`config.mk`:
```
export PLATFORM = ihp-sg13g2
export DESIGN_NAME = uart_tx_fifo
export DESIGN_NICKNAME = d
export VERILOG_FILES = /design/src/rtl/uart_tx_fifo.sv
export SDC_FILE = /design/constraint.sdc
export NUM_CORES = 1
export LEC_CHECK = 0
export ABC_AREA = 1
export BUFFER_PORTS_ARGS = -buffer_cell sg13g2_buf_2
export CAP_MARGIN = 10
export CORE_ASPECT_RATIO = 1.2
export CORE_MARGIN = 30
export CORE_UTILIZATION = 63
export CTS_BUF_LIST = sg13g2_buf_2 sg13g2_buf_4 sg13g2_buf_8
export DETAILED_ROUTE_END_ITERATION = 8
export PLACE_DENSITY_LB_ADDON = 0.12
export SLEW_MARGIN = 10
export SYNTH_ARGS = -nofsm -noshare
export SYNTH_HDL_FRONTEND = slang
export SYNTH_SLANG_ARGS = --single-unit
```
`constraint.sdc`:
```
create_clock -name clk -period 1.5 [get_ports clk]
set_clock_uncertainty 0.05 [all_clocks]
set_input_delay 0.3 -clock clk [delete_from_list [all_inputs] [get_ports clk]]
set_output_delay 0.3 -clock clk [all_outputs]
set_load 0.02 [all_outputs]
```
`src/rtl/uart_tx_fifo.sv`:
```
// Buffered UART transmitter: byte FIFO behind a valid/ready port feeding an
// 8-bit serializer with optional parity and one or two stop bits.
module uart_tx_fifo #(
    parameter int CLKS_PER_BIT = 5208,
    parameter int FIFO_DEPTH   = 16,
    parameter int PARITY_EN    = 0,
    parameter int PARITY_ODD   = 0,
    parameter int STOP_BITS    = 1
) (
    input  logic                          clk,
    input  logic                          rst,
    input  logic                          in_valid,
    input  logic [7:0]                    in_data,
    output logic                          in_ready,
    output logic                          tx,
    output logic                          tx_busy,
    output logic                          tx_done,
    output logic [$clog2(FIFO_DEPTH):0]   fifo_count
);

    localparam int AW = $clog2(FIFO_DEPTH);
    localparam int CW = (CLKS_PER_BIT > 2) ? $clog2(CLKS_PER_BIT) : 1;
    localparam logic [CW-1:0] BIT_LAST   = CW'(CLKS_PER_BIT - 1);
    localparam logic [AW:0]   FULL_COUNT = (AW+1)'(FIFO_DEPTH);
    localparam logic          PAR_INIT   = (PARITY_ODD != 0);

    typedef enum logic [2:0] {
        S_IDLE,
        S_START,
        S_DATA,
        S_PARITY,
        S_STOP
    } state_t;

    logic [7:0]    mem [FIFO_DEPTH];
    logic [AW-1:0] wr_ptr;
    logic [AW-1:0] rd_ptr;
    logic [AW:0]   count;
    logic [7:0]    head;
    logic          fifo_nonempty;
    logic          push;
    logic          pop;

    state_t        state;
    logic [CW-1:0] bit_cnt;
    logic [2:0]    bit_idx;
    logic          stop_idx;
    logic [7:0]    shreg;
    logic          par_bit;
    logic          bit_end;
    logic          stop_end;

    assign fifo_nonempty = (count != '0);
    assign in_ready      = (count != FULL_COUNT);
    assign push          = in_valid && in_ready;
    assign head          = mem[rd_ptr];
    assign fifo_count    = count;

    assign bit_end  = (bit_cnt == BIT_LAST);
    assign stop_end = bit_end && ((STOP_BITS == 1) || stop_idx);

    // The serializer takes a byte either to start from idle or to chain the
    // next frame directly off the final stop cycle.
    assign pop = fifo_nonempty &&
                 ((state == S_IDLE) || ((state == S_STOP) && stop_end));

    always_ff @(posedge clk) begin
        if (rst) begin
            wr_ptr <= '0;
            rd_ptr <= '0;
            count  <= '0;
        end else begin
            if (push)
                wr_ptr <= wr_ptr + AW'(1);
            if (pop)
                rd_ptr <= rd_ptr + AW'(1);
            case ({push, pop})
                2'b10:   count <= count + (AW+1)'(1);
                2'b01:   count <= count - (AW+1)'(1);
                default: count <= count;
            endcase
        end
    end

    always_ff @(posedge clk) begin
        if (push)
            mem[wr_ptr] <= in_data;
    end

    // tx is registered from the current state, so the line trails the state
    // by one cycle; tx_done is timed to coincide with the last stop cycle on tx.
    always_ff @(posedge clk) begin
        if (rst) begin
            state    <= S_IDLE;
            bit_cnt  <= '0;
            bit_idx  <= '0;
            stop_idx <= 1'b0;
            shreg    <= '0;
            par_bit  <= 1'b0;
            tx       <= 1'b1;
            tx_busy  <= 1'b0;
            tx_done  <= 1'b0;
        end else begin
            tx_done <= 1'b0;
            if (state != S_IDLE)
                bit_cnt <= bit_end ? '0 : bit_cnt + CW'(1);

            case (state)
                S_IDLE: begin
                    tx <= 1'b1;
                    if (fifo_nonempty) begin
                        shreg   <= head;
                        par_bit <= (^head) ^ PAR_INIT;
                        bit_cnt <= '0;
                        tx_busy <= 1'b1;
                        state   <= S_START;
                    end
                end
                S_START: begin
                    tx <= 1'b0;
                    if (bit_end) begin
                        bit_idx <= '0;
                        state   <= S_DATA;
                    end
                end
                S_DATA: begin
                    tx <= shreg[0];
                    if (bit_end) begin
                        shreg   <= {1'b0, shreg[7:1]};
                        bit_idx <= bit_idx + 3'd1;
                        if (bit_idx == 3'd7) begin
                            stop_idx <= 1'b0;
                            state    <= (PARITY_EN != 0) ? S_PARITY : S_STOP;
                        end
                    end
                end
                S_PARITY: begin
                    tx <= par_bit;
                    if (bit_end) begin
                        stop_idx <= 1'b0;
                        state    <= S_STOP;
                    end
                end
                S_STOP: begin
                    tx <= 1'b1;
                    if (stop_end) begin
                        tx_done <= 1'b1;
                        if (fifo_nonempty) begin
                            shreg   <= head;
                            par_bit <= (^head) ^ PAR_INIT;
                            state   <= S_START;
                        end else begin
                            tx_busy <= 1'b0;
                            state   <= S_IDLE;
                        end
                    end else if (bit_end) begin
                        stop_idx <= 1'b1;
                    end
                end
                default: begin
                    tx      <= 1'b1;
                    tx_busy <= 1'b0;
                    state   <= S_IDLE;
                end
            endcase
        end
    end

endmodule

```
# ---- Word level (Yosys, flattened, before mapping)
# Memory sizes are Yosys's and may differ from the RTL's. A register that Yosys moved wholly into a read port is not among the register bits.
# Index checks and enable logic that the tools add are counted.
# W data, S select, Z words.
dict set report op_classes {
  muxes 33
  bitwise_logic 2
  n_addsub 6
  n_eq_ne 16
  n_reduce_logical 19
}
# op count
set ops {}
lappend ops {{$mux W13} 4}
lappend ops {{$mux W3} 8}
lappend ops {{$mux W8} 3}
lappend ops {{$pmux W8 S3} 1}
lappend ops {{$pmux W3 S5} 1}
lappend ops {{$ne A2 B2 Y1 const B} 7}
lappend ops {{$add A13 B1 Y13 const B} 1}
lappend ops {{$eq A13 B13 Y1 const B} 1}
lappend ops {{$pmux W5 S2} 1}
lappend ops {{$mux W1} 9}
lappend ops {{$add A4 B1 Y4 const B} 2}
lappend ops {{$mux W4} 2}
lappend ops {{$reduce_xor A8 Y1} 1}
lappend ops {{$eq A3 B2 Y1 const B} 2}
lappend ops {{$eq A3 B3 Y1 const B} 2}
lappend ops {{$pmux W1 S3} 2}
lappend ops {{$pmux W3 S2} 1}
lappend ops {{$reduce_and A3 Y1} 2}
lappend ops {{$reduce_and A6 Y1} 1}
lappend ops {{$reduce_bool A2 Y1} 3}
lappend ops {{$reduce_bool A3 Y1} 2}
lappend ops {{$add A5 B1 Y5 const B} 1}
lappend ops {{$ne A5 B5 Y1 const B} 1}
lappend ops {{$reduce_bool A5 Y1} 1}
lappend ops {{other kinds (14)} 17}
dict set report totals {
  register_bits 44
  output_inout_bits 9
  inputBits 11
  ramBits 128
  elab_cells 88
  n_memories 1
}
# memory depth width read_ports rd_clocked_by_memory_dff write_ports line_no
set memory_table {}
lappend memory_table {mem 16 8 1 1 1 35} ;# logic [7:0] mem [FIFO_DEPTH];

# ---- Logic depth before layout (Yosys ltp)
# Gate-level depths: netlist of run 1.
dict set report depth {
  ltp_word 6
  mapped_depth 17
}

# ---- Worst setup path after synthesis of run 1
# OpenSTA, ideal clock, no wires.
dict set report synth_timing {
  kind {reg2reg}
  start {register count[0], in the netlist fifo_count[0]}
  end {memory mem[15][2]}
  path_slack_ps 80
  path_buffers 2
  setup_ps 126
  t_arrival_ps 1244
  stages_incl_launch_ff 14
  required_time_ps 1324
  cell_sequence {dfrbpq_1 > buf_8 > inv_4 > nand3_1 > nand2b_2 > nand2_2 > nor2_2 > inv_2 > nor2_2 > inv_4 > nor2_2 > buf_8 > nand2_2 > o21ai_1}
}
dict set report synth_between {
  elab_chain_cells 4
}
# element line_no
set synth_rtl {}
lappend synth_rtl {{start, declared} 38} ;# logic [AW:0] count;
lappend synth_rtl {{start signal, assigned} 78} ;# 2'b10: count <= count + (AW+1)'(1);
lappend synth_rtl {{start signal, assigned} 79} ;# 2'b01: count <= count - (AW+1)'(1);
lappend synth_rtl {{start signal, assigned} 80} ;# default: count <= count;
lappend synth_rtl {{$ne A5 B5 Y1} 54} ;# assign in_ready = (count != FULL_COUNT);
lappend synth_rtl {{named net in_ready} 14} ;# output logic in_ready,
lappend synth_rtl {{$logic_and A1 B1 Y1} 55} ;# assign push = in_valid && in_ready;
lappend synth_rtl {{$mux W1} 86} ;# if (push)
lappend synth_rtl {{$mux W1 (implied by the code)} 87} ;# mem[wr_ptr] <= in_data;
lappend synth_rtl {{end, declared} 35}
# The timed path passes the listed nets, and every way through them passes these cells.

==> results of run 1 <==
[metal layers]
metal / up-vias / global-route usage (%) / wire length [um]
Metal3: 252 / 12.0 / 12500
Metal4: 8 / 0.434 / 1820
Metal5: - / 0 / 52
Metal2: 3697 / 22.3 / 17700
Metal1: 4329 / - / -
[how the worst min path moves through the flow]
stage,start,endpoint,slack (ns),cells after the start
floorplan,rd_ptr[3],register,0.21,1
global placement,mem[8][2],mem[8][2],0.23,2
detailed placement,mem[2][2],mem[2][2],0.23,2
CTS,in_data[5],mem[14][5],0.1,3
global route,in_data[5],mem[14][5],0.09,3
finish,in_data[5],mem[14][5],0.12,3
[layout by cell type (no fill, tap or decap)]
master,n
a21oi_1,50
a21oi_2,5
a221oi_1,8
a22oi_1,3
and2_1,1
and3_1,1
buf_1,97
buf_16,1
buf_2,53
buf_4,9
buf_8,73
dfrbpq_1,167
dfrbpq_2,9
inv_1,97
inv_2,9
inv_4,3
inv_8,2
nand2_1,251
nand2_2,38
nand2b_1,42
nand2b_2,3
nand3_1,80
nand3b_1,23
nand4_1,3
nor2_1,71
nor2_2,27
nor2b_1,19
nor2b_2,5
nor3_1,13
nor3_2,5
o21ai_1,141
tiehi,176
xnor2_1,8
[cell families (layout without fill, tap and decap cells)]
family,count (synthesis),in the layout
simple gates,582,582
buf+inv,159,344
flops,176,176
other cells,1,176
compound gates,207,207
xor+xnor,8,8
[through the flow]
| step | power, W | cell area, sq um | hold slack (ns) | std cells |
|---|---|---|---|---|
| 2_1_floorplan | 0.0104 | 18100 | 0.207 | 1308 |
| 3_3_place_gp | 0.0114 | 18900 | 0.225 | 1394 |
| 3_5_place_dp | 0.0115 | 18900 | 0.229 | 1394 |
| 4_1_cts | 0.0154 | 20200 | 0.0977 | 1461 |
| 5_1_grt | 0.0165 | 20700 | 0.0904 | 1493 |
| 6_report | 0.0157 | 20700 | 0.120 | 1493 |
[where the power goes]
group	switching (W)	internal, W	total, W
combinational	0.00242	0.00188	0.00429
clock	0.00143	0.00242	0.00385
sequential	0.000266	0.00734	0.00761
total	0.00411	0.0116	0.0157
[layout make-up]
type,count,area (sq um)
Sequential cell,176,8640
Multi-Input combinational cell,797,7050
Fill cell,1131,5730
Timing Repair Buffer,184,1930
Tie cell,176,1280
Clock buffer,49,1160
Inverter,95,575
Clock inverter,16,87.1
[Yosys cell counts]
| library cell | instances | area [sq um] |
|---|---|---|
| nor2b_1 | 23 | 209 |
| nor2_2 | 14 | 152 |
| inv_4 | 4 | 43.5 |
| buf_1 | 21 | 152 |
| nand2_1 | 263 | 1910 |
| buf_8 | 8 | 189 |
| nor2b_2 | 1 | 12.7 |
| and3_1 | 1 | 12.7 |
| nor3_1 | 16 | 145 |
| nand3b_1 | 23 | 292 |
| a21oi_2 | 1 | 14.5 |
| xnor2_1 | 8 | 116 |
| a221oi_1 | 8 | 116 |
| nor2_1 | 84 | 610 |
| nand2b_1 | 42 | 381 |
| a21oi_1 | 54 | 490 |
| nand4_1 | 3 | 32.7 |
| nand2b_2 | 3 | 43.5 |
| dfrbpq_1 | 176 | 8620 |
| inv_2 | 6 | 43.5 |
| nand2_2 | 26 | 283 |
| o21ai_1 | 141 | 1280 |
| and2_1 | 1 | 9.07 |
| a22oi_1 | 3 | 32.5 |
| nand3_1 | 80 | 726 |
| nor3_2 | 2 | 32.7 |
| inv_8 | 1 | 18.1 |
| buf_2 | 21 | 191 |
| tiehi | 1 | 7.26 |
| inv_1 | 84 | 457 |
| buf_4 | 14 | 203 |
[worst max-delay path: stages, from the launching register on]
cell,delay (ns)
dfrbpq_2,0.20
buf_8,0.09
inv_8,0.05
buf_8,0.09
nand2_1,0.05
nand3_1,0.05
nand3_1,0.15
nand3_1,0.10
nand2_2,0.08
xnor2_1,0.15
xnor2_1,0.13
nand2_1,0.07
nor2b_2,0.09
nor2b_1,0.05
[timing repair]
item | 4_1_cts | 5_1_grt
endpoints found under the setup margin | 13 | 106
pin swaps | 7 | 29
setup buffers | 2 | 32
resized for setup | 14 | 54
[sequential cells by signal (all words and copies together), names as in the netlist, named ones only]
signal / flops
tx_done: 1
fifo_count: 5
bit_cnt: 13
tx_busy: 1
bit_idx: 3
mem: 128
wr_ptr: 4
par_bit: 1
state: 3
rd_ptr: 4
shreg: 8
tx: 1
==> flow_metrics.py, run 1 <==
metrics = {
    "setup_path": {
        "worstPathArrival_ns": 1.67,
        "criticalPathCategory": "reg2reg",
        "cp-endpoint": "par_bit",
        "r2r_slack_ns": -0.03,
        "path_max_fanout": 8,
        "rr_worst_depth": 13,
        "crit_path_start_kind": "register",
        "reg2reg_to": "par_bit",
        "critPathCaptureType": "register",
        "required_ns": 1.64,
    },
    "route": {
        "drt_iter0_markers": 553,
        "remaining_drc_errors": 0,
        "ant_nets": 0,
        "vias": 8286,
        "wl_per_cell_um": 21.5,
        "wl_mm": 32.1,
        "viasPerCell": 5.55,
        "drt-pass1-iter-count": 5,
    },
    "sta": {
        "finalSetupViolations": 1,
        "fin_tns_setup_ns": -0.0295,
        "period_needed_ns": 1.53,
        "drv_slew": 0,
        "drv_fanout": 1,
        "tightest_slew_ns": 0.426,
        "finalCritPeriodShare_pct": 102,
        "hold_viol": 0,
        "max_freq_ghz": 0.654,
        "max-slew-margin-rel_pct": 83.0,
        "setup_slack_ns": -0.0295,
        "rsz0062_at_grt": "true",
    },
    "clocking": {
        "cts_sinks": 176,
        "cts_root_buf": "buf_8",
        "clk_path_buf_depth": 3,
        "cts-htree-levels": 5,
        "clk_pin_slew_worst_paths_ns": 0.03,
        "tritoncts": "built",
        "clkLatencyLatePin_ns": 0.31,
        "numCtsBuffers": 49,
        "holdBufCountCts": 0,
    },
    "power_and_ir_drop": {
        "p_leak_nw": 489,
        "ir_drop_mv": 13.7,
        "pwr_density_cell_nw_per_um2": 760,
    },
    "floorplan": {
        "die_x_um": 209,
        "pin_count": 20,
        "taps": 0,
        "die-height_um": 239,
        "start_util_pct": 63.6,
        "dieArea_sq_um": 50000,
        "coreArea_sq_um": 26400,
        "num_rows": 47,
    },
    "synth": {
        "synth.cell_area_sq_um": 16800,
        "synth-xor-area-share_pct": 0.690,
        "ys_types": 31,
        "syn_avg_cell_area_sq_um": 14.8,
        "synth_comb_area_leader": "simple AND/OR/NAND/NOR gates",
        "ys_seq_elements": 176,
        "post_synth_and_or_nand_nor_area_fraction_pct": 28.8,
        "yosysWarnings": 1,
        "synth.area.mux_share_pct": 0,
        "postSynthCellCount": 1133,
        "synth_compound_area_share_pct": 11.5,
        "synth-seq-area-share_pct": 51.2,
    },
    "placed_design": {
        "detailed_place_hpwl_mm": 23.5,
        "gp_congestion": 0.508,
        "dpl_worst_slack_ns": -0.0583,
        "port_buffers": 19,
    },
    "grt": {
        "grt_usage_pct": 8.39,
        "grt_pass1_vias": 7969,
        "overflow": 0,
        "grt_pass1_wl_mm": 50.3,
        "grt_antenna_before_repair": 0,
        "grt_max_degree": 17,
    },
    "layout": {
        "layout.nets": 1490,
        "area_growth_pct": 23.1,
        "diodes": 0,
        "final_util_pct": 78.3,
        "layout-drive-gt1-share_pct": 16.2,
    },
    "status": {
        "status": "finished, violations left",
        "violations": "fanout limit, setup timing",
    },
    "hold_path": {
        "hold_class": "in2reg",
    },
    "flow_run": {
        "cap_violations": 0,
    },
}
(Power assumes the default switching activity.)
==> inputs of run 2 (changes only) <==
- CORE_UTILIZATION: 63 -> 55
- TNS_END_PERCENT: not set -> 50
==> flow_metrics.py, run 2 (synthesis results as in run 1) <==
metrics = {
    "placed_design": {
        "detailed_place_hpwl_mm": 23.8,
        "dpl_worst_slack_ns": -0.0152,
        "dp_cells": 1398,
        "port_buffers": 19,
        "gp_congestion": 0.497,
    },
    "power_and_ir_drop": {
        "internal_power_w": 0.0116,
        "p_leak_nw": 689,
        "finalPower_w": 0.0157,
        "seq_power_share_pct": 48.6,
        "p_sw_w": 0.00406,
        "ir_drop_mv": 23.5,
        "pwr-share-clk_pct": 24.6,
        "power.share.switching_pct": 25.9,
        "pwr_density_cell_nw_per_um2": 759,
        "comb_power_share_pct": 26.9,
    },
    "sta": {
        "finalCritPeriodShare_pct": 97.5,
        "hold_viol": 0,
        "drv_fanout": 1,
        "max-slew-margin-rel_pct": 86.4,
        "setup_slack_ns": 0.0375,
        "rsz0062_at_grt": "true",
        "tightest_slew_ns": 0.342,
        "period_needed_ns": 1.46,
        "drv_slew": 0,
        "finalSetupViolations": 0,
        "whs_ns": 0.112,
        "max_freq_ghz": 0.684,
    },
    "layout": {
        "layout.nets": 1482,
        "final_cells": 1485,
        "top_register": "mem",
        "largest_register_ff_count": 128,
        "area_growth_pct": 22.8,
        "diodes": 0,
        "final_util_pct": 68.6,
        "layout-drive-gt1-share_pct": 16.6,
        "reg_top3": "mem: 128 flops, bit_cnt: 13 flops, shreg: 8 flops",
        "mostFrequentLayoutCells": "245 x nand2_1, 176 x tiehi, 172 x dfrbpq_1, 141 x o21ai_1, 99 x inv_1",
        "final_common_cell": "nand2_1",
    },
    "floorplan": {
        "die_x_um": 220,
        "pin_count": 20,
        "taps": 0,
        "die-height_um": 252,
        "num_rows": 50,
        "coreArea_sq_um": 30100,
        "dieArea_sq_um": 55300,
        "start_util_pct": 55.9,
    },
    "clocking": {
        "clkLatencyLatePin_ns": 0.31,
        "clk_path_buf_depth": 3,
        "clk_pin_slew_worst_paths_ns": 0.03,
        "cts_root_buf": "buf_8",
        "cts-htree-levels": 5,
        "tritoncts": "built",
        "numCtsBuffers": 49,
        "holdBufCountCts": 0,
        "cts_sinks": 176,
    },
    "status": {
        "violations": "fanout limit",
        "status": "finished, violations left",
    },
    "setup_path": {
        "crit_path_start_kind": "register",
        "r2r_slack_ns": 0.04,
        "criticalPathCategory": "reg2reg",
        "required_ns": 1.64,
        "reg2reg_to": "par_bit",
        "worstPathArrival_ns": 1.60,
        "path_max_fanout": 8,
        "rr_worst_depth": 12,
        "critPathCaptureType": "register",
    },
    "route": {
        "drt_iter0_markers": 393,
        "ant_nets": 0,
        "remaining_drc_errors": 0,
        "viasPerCell": 5.48,
        "wl_per_cell_um": 21.1,
        "vias": 8131,
        "wl_mm": 31.3,
        "drt-pass1-iter-count": 4,
    },
    "grt": {
        "overflow": 0,
        "grt_usage_pct": 7.61,
        "grt_max_degree": 17,
        "grt_antenna_before_repair": 0,
        "grt_pass1_vias": 7947,
        "grt_pass1_wl_mm": 49.7,
    },
    "hold_path": {
        "hp-start": "in_data[5]",
        "worstHoldEndpoint": "mem[14][5]",
        "hold_class": "in2reg",
        "whs_path_depth": 3,
    },
    "flow_run": {
        "cap_violations": 0,
    },
}
[run 2: how the worst max path moves through the flow]
| stage | end | slack [ns] | depth (start not counted) |
|---|---|---|---|
| after floorplan | mem[15][2] | 0.08 | 13 |
| after global placement | par_bit | 0.01 | 12 |
| after detailed placement | par_bit | -0.02 | 12 |
| after CTS | par_bit | 0.001 | 17 |
| after global routing | par_bit | -0.07 | 12 |
| final | par_bit | 0.04 | 12 |
[run 2: metal layers]
metal	up-vias	GRT usage [%]	routed length [um]
Metal5	-	0	0
Metal4	0	0.264	1290
Metal3	191	11.4	12800
Metal2	3622	19.8	17200
Metal1	4318	-	-
[run 2: final cells by class]
type                    count  area (sq um)
tie cells                 176          1280
clock buffers              49          1160
repair buffers            176          1870
flip-flops and latches    176          8630
fillers                  1564          9460
multi-input cells         797          7070
clock inverters            16          87.1
inverters                  95           581
[run 2: repair_timing]
item,CTS,global route
setup endpoints to repair,4,38
setup buffers,5,18
hold endpoints to repair,0,0
pin swaps,3,39
resized for setup,5,72
[run 2: power groups by stage]
stage          logic (W)  clock network (W)  registers, W
5_1_grt          0.00467            0.00410       0.00767
2_1_floorplan    0.00275                  0       0.00760
6_report         0.00421            0.00385       0.00761
3_3_place_gp     0.00367                  0       0.00764
3_5_place_dp     0.00373                  0       0.00766
4_1_cts          0.00381            0.00388       0.00760
[run 2: per-stage QoR]
step	area, sq um	setup TNS [ns]
final	20700	0
after global routing	20700	-0.365
after CTS	20200	0
after detailed placement	18900	-0.0152
after global placement	18900	0
after floorplan	18100	0
[run 2: worst max-delay path: stages (launching register included)]
cell and delay, ns:
dfrbpq_2 0.21, buf_8 0.10, buf_16 0.08, nor2_2 0.05, nand3b_1 0.07, nand3_1 0.14, nor2b_2 0.13, nor2_2 0.07
xnor2_1 0.13, xnor2_1 0.12, nand2_1 0.06, nor2b_2 0.08, nor2b_1 0.04
==> inputs of run 3 (changes only) <==
- ABC_AREA: 1 -> 0
- BUFFER_PORTS_ARGS: -buffer_cell sg13g2_buf_2 -> -buffer_cell sg13g2_buf_4
==> flow_metrics.py, run 3 <==
metrics = {
    "placed_design": {
        "gp_congestion": 0.490,
        "dp_cells": 922,
        "port_buffers": 19,
        "detailed_place_hpwl_mm": 20.0,
        "placed_area_sq_um": 17500,
    },
    "synth": {
        "synth_top_area_share_pct": 55.1,
        "syn_avg_cell_area_sq_um": 22.4,
        "postSynthCellCount": 698,
        "ys_top_cells_by_area": "dfrbpq_1 55%, mux2_1 16%, mux4_1 7.8%, nor2_1 2.2%, buf_1 1.8%",
        "ys_types": 33,
        "yosys-top-cells-count": "176 x dfrbpq_1, 139 x mux2_1, 47 x nor2_1",
        "synth_top_area_cell": "dfrbpq_1",
        "synth-seq-area-share_pct": 55.1,
        "ys_seq_elements": 176,
        "yosysMostFrequentCell": "dfrbpq_1",
        "yosysWarnings": 1,
        "synth.cell_area_sq_um": 15600,
        "synth_flop_cell": "dfrbpq_1",
    },
    "setup_path": {
        "critical_path_depth": 8,
        "cp-endpoint": "par_bit",
        "required_ns": 1.63,
        "criticalPathCategory": "reg2reg",
        "rr_worst_depth": 8,
        "critPathMostFrequentCell": "xnor2_1",
        "cp_slowest_cell": "mux4_1",
        "r2r_slack_ns": -0.03,
        "path_max_fanout": 7,
        "cpPeakStageDelay_ns": 0.25,
        "crit_buf_inv": 1,
        "crit_path_start_kind": "register",
        "worstPathCellList": "buf_4 > mux4_1 > a22oi_1 > nand3_1 > xnor2_1 > xnor2_1 > xnor2_1 > a21oi_1",
        "worstPathArrival_ns": 1.66,
        "reg2reg_to": "par_bit",
        "cp_top_family": "XOR/XNOR gates",
        "critPathCaptureType": "register",
    },
    "layout": {
        "mostFrequentLayoutCells": "176 x tiehi, 172 x dfrbpq_1, 139 x mux2_1, 80 x buf_1, 57 x buf_8",
        "layout.nets": 1002,
        "area_growth_pct": 22.2,
        "final_cell_area_sq_um": 19100,
        "top_register": "mem",
        "final_cells": 1005,
        "layout-drive-gt1-share_pct": 12.9,
        "final_common_cell": "tiehi",
        "reg_top3": "mem: 128 flops, bit_cnt: 13 flops, shreg: 8 flops",
        "largest_register_ff_count": 128,
        "diodes": 0,
    },
    "hold_path": {
        "hold_class": "in2reg",
    },
    "sta": {
        "period_needed_ns": 1.53,
        "drv_fanout": 1,
        "finalSetupViolations": 1,
        "max_freq_ghz": 0.654,
        "setup_slack_ns": -0.0300,
        "drv_slew": 0,
        "whs_ns": 0.100,
        "finalCritPeriodShare_pct": 102,
        "hold_viol": 0,
        "max-slew-margin-rel_pct": 88.0,
        "fin_tns_setup_ns": -0.0300,
        "rsz0062_at_grt": "true",
        "tightest_slew_ns": 0.300,
    },
    "route": {
        "highest_layer": "Metal4",
        "wl_mm": 26.8,
        "viasPerCell": 5.87,
        "wl_metal3_mm": 10.8,
        "vias": 5902,
        "drt_iter0_markers": 255,
        "wl_per_cell_um": 26.6,
        "metal2_length_mm": 15.4,
        "ant_nets": 0,
        "drt-pass1-iter-count": 4,
        "remaining_drc_errors": 0,
        "metal4_length_um": 631,
    },
    "grt": {
        "grt_pass1_wl_mm": 42.0,
        "grt_antenna_before_repair": 0,
        "grt_usage_pct": 6.94,
        "grt_max_degree": 17,
        "overflow": 0,
        "grt_pass1_vias": 6086,
    },
    "floorplan": {
        "pin_count": 20,
        "die_x_um": 214,
        "die-height_um": 245,
        "dieArea_sq_um": 52300,
        "start_util_pct": 56.1,
        "taps": 0,
        "num_rows": 48,
        "coreArea_sq_um": 27900,
    },
    "clocking": {
        "tritoncts": "built",
        "clkLatencyLatePin_ns": 0.31,
        "cts_root_buf": "buf_8",
        "clk_path_buf_depth": 3,
        "clk_pin_slew_worst_paths_ns": 0.03,
        "numCtsBuffers": 49,
        "cts_sinks": 176,
        "cts-htree-levels": 5,
    },
    "power_and_ir_drop": {
        "pwr_density_cell_nw_per_um2": 728,
        "finalPower_w": 0.0139,
        "p_leak_nw": 678,
        "ir_drop_mv": 13.8,
    },
    "flow_run": {
        "cap_violations": 0,
    },
    "status": {
        "status": "finished, violations left",
        "violations": "fanout limit, setup timing",
    },
}
==> run 3: changes by cell type after synthesis, moves of 32 or more <==
cell,change
mux4_1,+32
mux2_1,+139
o21ai_1,-129
nor2_1,-37
inv_1,-72
nand3_1,-57
nand2_1,-229
==> run 3: how the worst min path moves through the flow <==
stage	start	endpoint	slack (ns)	cells past startpoint
6_report	rst	bit_idx[2]	0.10	2
5_1_grt	rst	bit_idx[2]	0.08	2
4_1_cts	rst	bit_idx[1]	0.09	2
3_5_place_dp	shreg[0]	shreg[0]	0.26	2
3_3_place_gp	shreg[4]	shreg[4]	0.25	2
2_1_floorplan	bit_cnt[12]	bit_cnt[12]	0.24	2
==> run 3: final cells by class <==
type | instances | area [sq um]
clock buffers | 49 | 1160
multi-input cells | 441 | 6400
tie cells | 176 | 1280
flip-flops and latches | 176 | 8630
fillers | 1234 | 8770
repair buffers | 135 | 1480
clock inverters | 16 | 87.1
inverters | 12 | 65.3
==> run 3: per-stage QoR <==
stage               util (%)  worst slack (ns)
finish                  68.5           -0.0300
global route            68.5           -0.0981
CTS                     67.6           -0.0202
detailed placement      62.9           -0.0509
global placement        62.9           0.00104
floorplan                  -          -0.00339
==> run 3: layer usage <==
metal   track usage (%)  vias up
Metal5                0        -
Metal4                0        0
Metal3             10.1      116
Metal2             18.5     2714
Metal1                -     3072
==> run 3: kinds of logic after synthesis <==
family	synth area share (%)
compound gates	4.60
simple gates	10.1
buf+inv	4.27
flops	55.1
xor+xnor	1.95
other cells	0.0464
mux	23.9
==> run 3: report_power, final <==
group	internal, W	switching (W)	total, W
logic	0.00135	0.00134	0.00269
clock network	0.00242	0.00139	0.00381
registers	0.00716	0.000239	0.00740
==> run 3: repair_timing <==
item / CTS / global route
pin swaps: 6 / 16
hold buffers: 0 / 0
setup buffers: 5 / 14
setup endpoints to repair: 9 / 36
gates resized for setup: 4 / 30
